**config.mk**
```make
export PLATFORM = ihp-sg13g2
export DESIGN_NAME = surf_autostart_sequencer
export DESIGN_NICKNAME = d
export VERILOG_FILES = /design/src/rtl/surf_autostart_sequencer.sv
export SDC_FILE = /design/constraint.sdc
export NUM_CORES = 1
export LEC_CHECK = 0
export BUFFER_PORTS_ARGS = -buffer_cell sg13g2_buf_2
export CORE_UTILIZATION = 35
export CTS_CLUSTER_DIAMETER = 120
export DETAILED_ROUTE_END_ITERATION = 7
export PLACE_DENSITY_LB_ADDON = 0.3
export SETUP_SLACK_MARGIN = 0.15
export SKIP_CTS_REPAIR_TIMING = 1
export SYNTH_ARGS = -nofsm -noshare
export SYNTH_HDL_FRONTEND = slang
export SYNTH_SLANG_ARGS = --single-unit
```
**constraint.sdc**
```tcl
create_clock -name wb_clk_i -period 5.4 [get_ports wb_clk_i]
set_input_delay 0.54 -clock wb_clk_i [delete_from_list [all_inputs] [get_ports wb_clk_i]]
set_output_delay 0.54 -clock wb_clk_i [all_outputs]
set_load 0.1 [all_outputs]
```
**src/rtl/surf_autostart_sequencer.sv**
```systemverilog
// Link bring-up sequencer for the SURFs: per-SURF training FSMs sharing one input-alignment
// engine through a round-robin arbiter, with retry, timeout and failure reporting.
module surf_autostart_sequencer #(
  parameter int unsigned NSURF        = 7,
  parameter int unsigned TIMEOUT_BITS = 24,
  parameter int unsigned MAX_RETRIES  = 3
) (
  input  logic             wb_clk_i,
  input  logic             wb_rst_n_i,
  input  logic [NSURF-1:0] enable_i,
  input  logic [NSURF-1:0] trainin_req_i,
  input  logic [NSURF-1:0] trainout_rdy_i,
  input  logic [NSURF-1:0] surf_live_i,
  output logic [NSURF-1:0] cin_train_o,
  output logic [NSURF-1:0] train_complete_o,
  output logic [NSURF-1:0] fail_o,
  output logic             align_start_o,
  output logic [2:0]       align_surf_o,
  input  logic             align_done_i,
  input  logic             align_err_i,
  output logic             busy_o
);

  typedef enum logic [2:0] {
    StIdle, StCinTrain, StWaitGnt, StAlign, StDone, StLive, StFail
  } state_e;

  // Counter value on the cycle whose increment would set the top bit.
  localparam logic [TIMEOUT_BITS-1:0] TimeoutLast = {1'b0, {(TIMEOUT_BITS-1){1'b1}}};

  state_e                  state_q [NSURF];
  state_e                  state_d [NSURF];
  logic [2:0]              retry_q [NSURF];
  logic [2:0]              retry_d [NSURF];
  logic [TIMEOUT_BITS-1:0] tmo_cnt_q [NSURF];

  logic [NSURF-1:0] cand;
  logic             grant_vld;
  logic [2:0]       grant_idx;
  logic [2:0]       ptr_q;
  logic             done_hit;
  logic             busy_d;

  always_comb begin
    int         j;
    logic [2:0] idx;
    j         = 0;
    idx       = '0;
    cand      = '0;
    grant_vld = 1'b0;
    grant_idx = '0;
    for (int i = 0; i < int'(NSURF); i++) begin
      cand[i] = (state_q[i] == StWaitGnt) && enable_i[i] && trainin_req_i[i];
    end
    if (!busy_o) begin
      for (int k = 1; k <= int'(NSURF); k++) begin
        j = int'(ptr_q) + k;
        if (j >= int'(NSURF)) j = j - int'(NSURF);
        idx = 3'(j);
        if (!grant_vld && cand[idx]) begin
          grant_vld = 1'b1;
          grant_idx = idx;
        end
      end
    end
  end

  assign done_hit = busy_o && align_done_i;

  always_comb begin
    busy_d = busy_o;
    if (grant_vld) busy_d = 1'b1;
    else if (done_hit) busy_d = 1'b0;
  end

  always_comb begin
    logic timeout;
    logic [2:0] retry_inc;
    timeout   = 1'b0;
    retry_inc = '0;
    for (int i = 0; i < int'(NSURF); i++) begin
      state_d[i] = state_q[i];
      retry_d[i] = retry_q[i];
      timeout    = (tmo_cnt_q[i] == TimeoutLast);
      retry_inc  = retry_q[i] + 3'd1;
      if (!enable_i[i]) begin
        state_d[i] = StIdle;
        if (state_q[i] == StFail) retry_d[i] = '0;
      end else begin
        unique case (state_q[i])
          StIdle:     if (trainin_req_i[i]) state_d[i] = StCinTrain;
          StCinTrain: begin
            if (!trainin_req_i[i])     state_d[i] = StIdle;
            else if (timeout)          state_d[i] = StFail;
            else if (trainout_rdy_i[i]) state_d[i] = StWaitGnt;
          end
          StWaitGnt: begin
            if (!trainin_req_i[i]) state_d[i] = StIdle;
            else if (grant_vld && grant_idx == 3'(i)) state_d[i] = StAlign;
          end
          StAlign: begin
            // A request drop abandons the attempt; the engine's eventual done is ignored.
            if (!trainin_req_i[i]) begin
              state_d[i] = StIdle;
            end else if (done_hit && align_surf_o == 3'(i)) begin
              if (align_err_i) begin
                retry_d[i] = retry_inc;
                state_d[i] = (retry_inc == 3'(MAX_RETRIES)) ? StFail : StWaitGnt;
              end else begin
                state_d[i] = StDone;
              end
            end
          end
          StDone: begin
            if (!trainin_req_i[i])   state_d[i] = StIdle;
            else if (timeout)        state_d[i] = StFail;
            else if (surf_live_i[i]) state_d[i] = StLive;
          end
          StLive: begin
            if (!surf_live_i[i]) begin
              state_d[i] = StIdle;
              retry_d[i] = '0;
            end
          end
          StFail:  state_d[i] = StFail;
          default: state_d[i] = StIdle;
        endcase
      end
    end
  end

  always_ff @(posedge wb_clk_i) begin
    if (!wb_rst_n_i) begin
      for (int i = 0; i < int'(NSURF); i++) begin
        state_q[i]   <= StIdle;
        retry_q[i]   <= '0;
        tmo_cnt_q[i] <= '0;
      end
      cin_train_o      <= '0;
      train_complete_o <= '0;
      fail_o           <= '0;
      align_start_o    <= 1'b0;
      align_surf_o     <= '0;
      busy_o           <= 1'b0;
      ptr_q            <= 3'(NSURF - 1);
    end else begin
      for (int i = 0; i < int'(NSURF); i++) begin
        state_q[i] <= state_d[i];
        retry_q[i] <= retry_d[i];
        if (state_d[i] != state_q[i]) begin
          tmo_cnt_q[i] <= '0;
        end else if (state_q[i] == StCinTrain || state_q[i] == StDone) begin
          tmo_cnt_q[i] <= tmo_cnt_q[i] + TIMEOUT_BITS'(1);
        end else begin
          tmo_cnt_q[i] <= '0;
        end
        cin_train_o[i] <= (state_d[i] == StCinTrain) || (state_d[i] == StWaitGnt) ||
                          (state_d[i] == StAlign);
        train_complete_o[i] <= (state_d[i] == StDone) || (state_d[i] == StLive);
        fail_o[i]           <= (state_d[i] == StFail);
      end
      align_start_o <= grant_vld;
      busy_o        <= busy_d;
      if (grant_vld) begin
        align_surf_o <= grant_idx;
        ptr_q        <= grant_idx;
      end
    end
  end

endmodule

```
==> metrics, run 1 <==
maximum vdd drop 0.00185 V; relative slew slack 84.2%; Post-DP Area 27200 um^2; most frequent cells in the layout 238 x dfrbpq_1, 238 x tiehi, 233 x nor2_1; clock tree buffer depth 3; cell mode on critical path buf_1; setup ws final around 2300 ps; Final Instance Area 28900 um^2; pre-CTS setup slack 2200 ps; Pleak roughly 2800 nW; Final nets ~2000; max_cap viols 0; Finished Layout Cells 1955; pwr/cell area 162 nW/um^2; Avg Cell Area, Syn 15.4 um^2; YS warnings 1; Clock transition at path regs 30 ps; Top Family by Delay on Critical Path simple AND/OR/NAND/NOR gates; Final min period 3080 ps; CTS tree done; post-route setup TNS 0 ps; path category of the worst min-delay check flip-flop to flip-flop; Rows 71; via count 11397; I/O Pins 58; GPL Wtd Cong 0.503; initial core utilization 35.4%; Yosys reg bits about 240; initial antenna violation count 0; Area Overhead vs Synth 12.5%; core area 72500 um^2; CP startpoint kind flip-flop; area share of the largest cell type after synthesis 45.5%; WL final approximately 43 mm; die height 306 um; worst path bufs/invs 6; Slew @ Worst Pin between 300 and 400 ps; Yosys cell types 41; Max H-tree Level 3; share of layout cells above drive strength 1 6.85%; largest net degree at the start of global routing 9; cells after synthesis about 1700; CP endpoint kind flip-flop; Antenna Nets Post-Route 0; GRT overflow 0; max-fanout violation count 0; Critical Path AT 3230 ps; register area share after synthesis 45.5%; outcome completed; Iter 0 DRT Violations 585; CP required about 5600 ps; hold_sp retry_q[1][2]; DRT Pass-1 Iters 4; CTS Buf Count 39; DP HPWL 33.9 mm; DR DRC count 0; Tcrit/Tclk final 57.0%; Final Hold Fails 0; max incr delay on CP 230 ps; number of diodes 0; via-per-instance ratio 5.83; CP Launch Point ptr_q[2]; ys flop type dfrbpq_1; global-route wire length before repair ~70 mm; die area 93500 um^2; achievable clock frequency 0.325 GHz; number of well taps 0; routed length per instance 22.2 um; Port Buffer Count 57; number of global-route vias before repair around 11000; unrepaired setup endpoints after global routing no; CP Class flip-flop to flip-flop; synthesized cell area 25700 um^2; placed insts 1913; Slew Limit Fails 0; crit-path max FO 8; worst r2r src ptr_q[2]; Synth area leaders dfrbpq_1 45%, nor2_1 6.6%, xnor2_1 4.8%; final clock skew 11.9 ps; Synth area leader dfrbpq_1; clk root buf buf_8; GRT Util Overall 6.03%; Clk Latency, worst-skew pair about 300 ps; Crit-path slowest cell dfrbpq_1; Pwr Total 4.69 mW; Final setup viols 0; worst-path cell chain buf_1 > buf_1 > buf_1 > nor3_1 > or3_1 > nand4_1 > buf_1 > nand4_1 > nor2b_1 > and4_1 > and4_1 > a22oi_1 > mux2_1 > buf_1 > buf_1 > nor3_1; Die Span X 306 um; clock sink total between 200 and 250
==> cell usage after synthesis, types with 7 or more instances <==
| master | count |
|---|---|
| a21o_1 | 23 |
| a21oi_1 | 85 |
| a221oi_1 | 18 |
| a22oi_1 | 23 |
| and2_1 | 48 |
| and3_1 | 14 |
| and4_1 | 28 |
| buf_1 | 67 |
| buf_2 | 31 |
| buf_4 | 15 |
| buf_8 | 7 |
| dfrbpq_1 | 238 |
| inv_1 | 73 |
| mux2_1 | 11 |
| nand2_1 | 117 |
| nand2b_1 | 34 |
| nand3_1 | 68 |
| nand3b_1 | 20 |
| nand4_1 | 57 |
| nor2_1 | 233 |
| nor2_2 | 20 |
| nor2b_1 | 32 |
| nor3_1 | 79 |
| nor4_1 | 17 |
| o21ai_1 | 90 |
| or2_1 | 23 |
| or3_1 | 10 |
| xnor2_1 | 84 |
| xor2_1 | 77 |
==> flip-flops by register name, indices dropped and copies added (netlist names) <==
signal / flops
ptr_q: 2
train_complete_o: 7
align_start_o: 1
align_surf_o: 3
busy_o: 1
retry_q: 21
state_q: 21
cin_train_o: 7
fail_o: 7
tmo_cnt_q: 168
==> worst reg2reg max path, stage delays in order (launching register included) <==
cell      delay, ps
dfrbpq_1        230
buf_1           180
buf_1           180
buf_1           190
nor3_1          200
or3_1           140
nand4_1         220
buf_1           180
nand4_1          60
nor2b_1         140
and4_1          230
and4_1          230
a22oi_1         110
mux2_1          180
buf_1           150
buf_1           180
nor3_1          130
==> cell families (layout without fill, tap and decap cells) <==
kind of cell	count (synthesis)	after routing	share of synthesized area, %
AOI/OAI and AO/OA	240	240	9.38
DFF	238	238	45.5
buffers and inverters	197	248	6.44
muxes	12	12	0.927
and+or+nand+nor	818	818	28.7
other	1	238	0.0283
xor gates and xnor gates	161	161	9.11
==> worst paths after layout <==
check / end / slack, ps / cells after the start
max: tmo_cnt_q[4][1] / 2320 / 16
min: retry_q[1][2] / 300 / 2
max reg2reg: tmo_cnt_q[4][1] / 2320 / 16
min reg2reg: retry_q[1][2] / 300 / 2
==> through the flow <==
stage | hold slack (ps) | utilization [%]
floorplan | 279 | -
global placement | 297 | 37.5
detailed placement | 298 | 37.5
CTS | 306 | 39.8
global route | 319 | 39.8
finish | 303 | 39.8
==> power breakdown <==
part	switching [mW]	internal, mW	total (mW)
clock	0.524	0.982	1.51
combinational	0.491	0.219	0.710
sequential	0.0271	2.44	2.47
total	1.04	3.64	4.69
==> final cells by class <==
class	count	area (um^2)
fill	4563	43700
multi-input combinational	1231	12300
sequential	238	11700
tie	238	1730
clock buffer	41	1660
timing repair buffer	131	1050
inverter	75	412
clock inverter	1	7.26
==> metal layers <==
metal	track usage (%)	wire [um]
Metal5	0	2
Metal4	0.359	1820
Metal3	9.23	18200
Metal2	15.2	23500
No activity file was read; power rests on OpenSTA's default activity.
==> inputs of run 2 (changes only) <==
clock period = 3 ns   (was 5.4 ns; I/O delays follow)
==> metrics, run 2 (synthesis results as in run 1) <==
outcome completed; routed length per instance 22.4 um; post-route setup TNS 0 ps; number of global-route vias before repair 11482; Clk Latency, worst-skew pair 300 ps; die height 306 um; Slew Limit Fails 0; Antenna Nets Post-Route 0; most frequent cells in the layout 238 x dfrbpq_1, 238 x tiehi, 233 x nor2_1; Final setup viols 0; number of diodes 0; max incr delay on CP roughly 300 ps; multi-input logic area between 10000 and 15000 um^2; CP required between 3000 and 4000 ps; placed insts 1918; Final nets between 2000 and 2500; worst path bufs/invs 4; unrepaired setup endpoints after global routing no; pwr/cell area ~290 nW/um^2; DRT Metal2 WL 23.1 mm; max_cap viols 0; CP Class flip-flop to flip-flop; path category of the worst min-delay check primary input to flip-flop; global-route wire length before repair just over 70 mm; I/O Pins between 50 and 60; Rows 71; crit-path max FO 8; CTS tree done; GPL Wtd Cong between 0.5 and 0.6; initial antenna violation count 0; largest net degree at the start of global routing 9; clock tree buffer depth 3; maximum vdd drop 0.00465 V; number of well taps 0; worst hold slack 236 ps; final clock skew between 10 and 15 ps; Post-DP Area 27200 um^2; relative slew slack 85.8%; Top reg by flops tmo_cnt_q; Final min period 2650 ps; DP HPWL 34.6 mm; max-fanout violation count 0; Iter 0 DRT Violations 793; die area approximately 93000 um^2; WL Metal4 2.56 mm; CP endpoint kind flip-flop; Die Span X 306 um; Max H-tree Level 3; Pleak 2830 nW; clock sink total 238; CTS Buf Count 39; GRT overflow 0; Fill cells 4541; Crit-path slowest cell dfrbpq_1; Finished Layout Cells 1970; Tcrit/Tclk final 88.4%; initial core utilization 35.4%; CP startpoint kind flip-flop; Critical Path AT 2810 ps; Final Instance Area 29000 um^2; Slew @ Worst Pin between 300 and 400 ps; achievable clock frequency 0.377 GHz; Port Buffer Count 57; worst-path cell chain buf_2 > nand2_1 > nor2_1 > a21oi_1 > a221oi_1 > nand2_2 > a21o_1 > a221oi_1 > buf_2 > a22oi_1 > xnor2_1 > buf_1 > buf_1 > nor3_1; share of layout cells above drive strength 1 7.41%; clk root buf buf_8; Clock transition at path regs 20 ps; Top Family by Delay on Critical Path compound AO/OA/AOI/OAI gates; Final Hold Fails 0; Area Overhead vs Synth 13.0%; register area 11700 um^2; biggest regs tmo_cnt_q x168, retry_q x21, state_q x21; max FFs per register 168; Metal3 wire len 18.4 mm; final design utilization 40.0%; core area 72500 um^2; GRT Util Overall 6.14%; WL final between 40 and 50 mm; via count 11552; DRT Pass-1 Iters 4; DR DRC count 0; via-per-instance ratio 5.86
-- run 2: cell count changes in the layout (fill, tap and decap cells not counted), sizes merged --
cell  before  now
buf      172  187
-- run 2: power breakdown --
group | switching, mW | total [mW] | internal (mW)
Combinational | 0.904 | 1.32 | 0.417
Clock | 0.928 | 2.70 | 1.77
Sequential | 0.0607 | 4.46 | 4.39
Total | 1.89 | 8.47 | 6.58
-- run 2: tightest hold or removal path: cells and delay by family --
kind                   cells  cell delay [ps]
buffers and inverters      1               90
AND/OR/NAND/NOR            2              100
-- run 2: metal layers --
metal,track usage (%),part of all wire (%),up-vias
Metal4,0.614,5.8,16
Metal1,-,-,6180
Metal3,9.48,42,311
Metal2,15.1,52,5045
Metal5,0,0.18,-
-- run 2: worst paths after layout --
| check | slack [ps] | from | cells past startpoint | to |
|---|---|---|---|---|
| max | 350 | ptr_q[1] | 14 | tmo_cnt_q[6][11] |
| min | 240 | enable_i[2] | 3 | state_q[2][1] |
| max reg2reg | 350 | ptr_q[1] | 14 | tmo_cnt_q[6][11] |
| min reg2reg | 300 | retry_q[1][2] | 2 | retry_q[1][2] |
-- run 2: stage by stage --
stage          power (mW)  worst slack (ps)
2_1_floorplan        5.45               664
3_3_place_gp         5.78               311
3_5_place_dp         5.76               247
4_1_cts              8.49               223
5_1_grt              8.76               156
6_report             8.47               349
-- run 2: area by class of cell --
cell class                 count  share of cell area [%]
clock buffer                  41                    5.74
clock inverter                 1                  0.0250
inverter                      75                    1.43
multi-input combinational   1231                    42.5
sequential                   238                    40.2
tie                          238                    5.96
timing repair buffer         146                    4.10
==> inputs of run 3 (changes only) <==
CORE_UTILIZATION = 62   (was 35)
==> metrics, run 3 (synthesis results as in run 1) <==
core area 40700 um^2; Rows 53; WL final approximately 42 mm; clock sink total 238; max incr delay on CP 280 ps; Pleak a little under 900 nW; Crit-path slowest cell dfrbpq_1; Post-DP Area between 20000 and 30000 um^2; max-fanout violation count 0; Top Family by Delay on Critical Path simple AND/OR/NAND/NOR gates; clock tree buffer depth 3; CTS tree done; Area Overhead vs Synth 12.9%; Clock transition at path regs 20 ps; sequential share of power 52.9%; die area 56800 um^2; Finished Layout Cells 1966; CTS Buf Count 39; Clk Latency, worst-skew pair 290 ps; Final Hold Fails 0; via-per-instance ratio 5.92; global-route wire length before repair 68.2 mm; crit-path max FO 8; Critical Path AT 2760 ps; GRT overflow 0; GRT Util Overall 9.58%; Psw 1.84 mW; combinational power share 15.2%; placed insts 1917; Final nets roughly 2000; Antenna Nets Post-Route 0; worst-path cell chain buf_2 > nand2_1 > nor2_1 > a22oi_1 > a21oi_2 > nor3_1 > nor4_1 > nor4_1 > a21o_1 > a22oi_1 > mux2_1 > buf_1 > nor3_1; routed length per instance 21.3 um; Final setup viols 0; achievable clock frequency 0.383 GHz; CP startpoint kind flip-flop; Die Span X 238 um; die height 238 um; number of well taps 0; CP endpoint kind flip-flop; relative slew slack 85.6%; biggest regs tmo_cnt_q x168, retry_q x21, state_q x21; Tcrit/Tclk final 87.1%; number of diodes 0; GPL Wtd Cong 0.490; via count roughly 12000; Max H-tree Level 3; DRT Pass-1 Iters 6; pre-CTS setup slack between 200 and 250 ps; pwr/cell area approximately 290 nW/um^2; clk root buf buf_8; Slew @ Worst Pin 362 ps; Final min period 2610 ps; post-route setup TNS 0 ps; DP HPWL 32.2 mm; max_cap viols 0; power share of the clock group 31.9%; CP Class flip-flop to flip-flop; Slew Limit Fails 0; path category of the worst min-delay check primary input to flip-flop; unrepaired setup endpoints after global routing no; Top reg by flops tmo_cnt_q; Iter 0 DRT Violations ~820; Port Buffer Count between 50 and 60; most frequent cells in the layout 238 x dfrbpq_1, 238 x tiehi, 233 x nor2_1; final design utilization a little over 70%; initial core utilization between 60% and 70%; Int Power around 6.6 mW; outcome completed; CP required 3150 ps; Final Instance Area 29000 um^2; I/O Pins 58; maximum vdd drop 0.00729 V; worst path bufs/invs 2; Pwr Total 8.41 mW; number of global-route vias before repair between 10000 and 15000; initial antenna violation count 0; worst hold slack 249 ps; final clock skew 6.42 ps; share of layout cells above drive strength 1 7.12%; switching share of power 21.8%; max FFs per register 168; setup ws final 386 ps; DR DRC count 0; largest net degree at the start of global routing 9
==> run 3: cell types whose count changed in the layout (fill, tap and decap cells not counted) <==
cell | previous run | this run
buf_4 | 2 | 1
buf_1 | 80 | 79
nor2b_2 | 3 | 2
buf_2 | 64 | 62
or4_1 | 5 | 6
or4_2 | 1 | 0
inv_2 | 4 | 3
nor2b_1 | 31 | 32
inv_1 | 72 | 73
==> run 3: final timing paths <==
kind	slack, ps	cells past startpoint	startpoint	to
worst max-delay path	390	13	align_surf_o[0]	tmo_cnt_q[4][6]
worst min register to register	310	2	retry_q[1][2]	retry_q[1][2]
worst min-delay path	250	3	enable_i[2]	state_q[2][0]
worst max register to register	390	13	align_surf_o[0]	tmo_cnt_q[4][6]
==> run 3: layout make-up <==
class | instances | area, um^2
tie | 238 | 1730
fill | 1880 | 11700
sequential | 238 | 11700
multi-input combinational | 1231 | 12300
inverter | 75 | 412
clock buffer | 41 | 1660
timing repair buffer | 142 | 1150
clock inverter | 1 | 7.26
==> run 3: per-layer routing <==
| metal | wire, um | GRT usage, % |
|---|---|---|
| Metal5 | 57 | 0 |
| Metal2 | 23200 | 25.6 |
| Metal4 | 2140 | 0.375 |
| Metal3 | 16400 | 13.7 |
==> run 3: power groups by stage <==
stage / Combinational (mW) / Sequential (mW) / Clock [mW]
2_1_floorplan: 0.895 / 4.56 / 0
3_3_place_gp: 1.22 / 4.48 / 0
3_5_place_dp: 1.23 / 4.48 / 0
4_1_cts: 1.24 / 4.45 / 2.71
5_1_grt: 1.40 / 4.46 / 2.83
6_report: 1.28 / 4.45 / 2.68
==> run 3: worst register-to-register path, delay by kind of cell (launching register included) <==
kind | cells | stage delay [ps]
simple gates | 6 | 930
compound gates | 4 | 640
buf+inv | 2 | 350
flops | 1 | 280
mux | 1 | 280
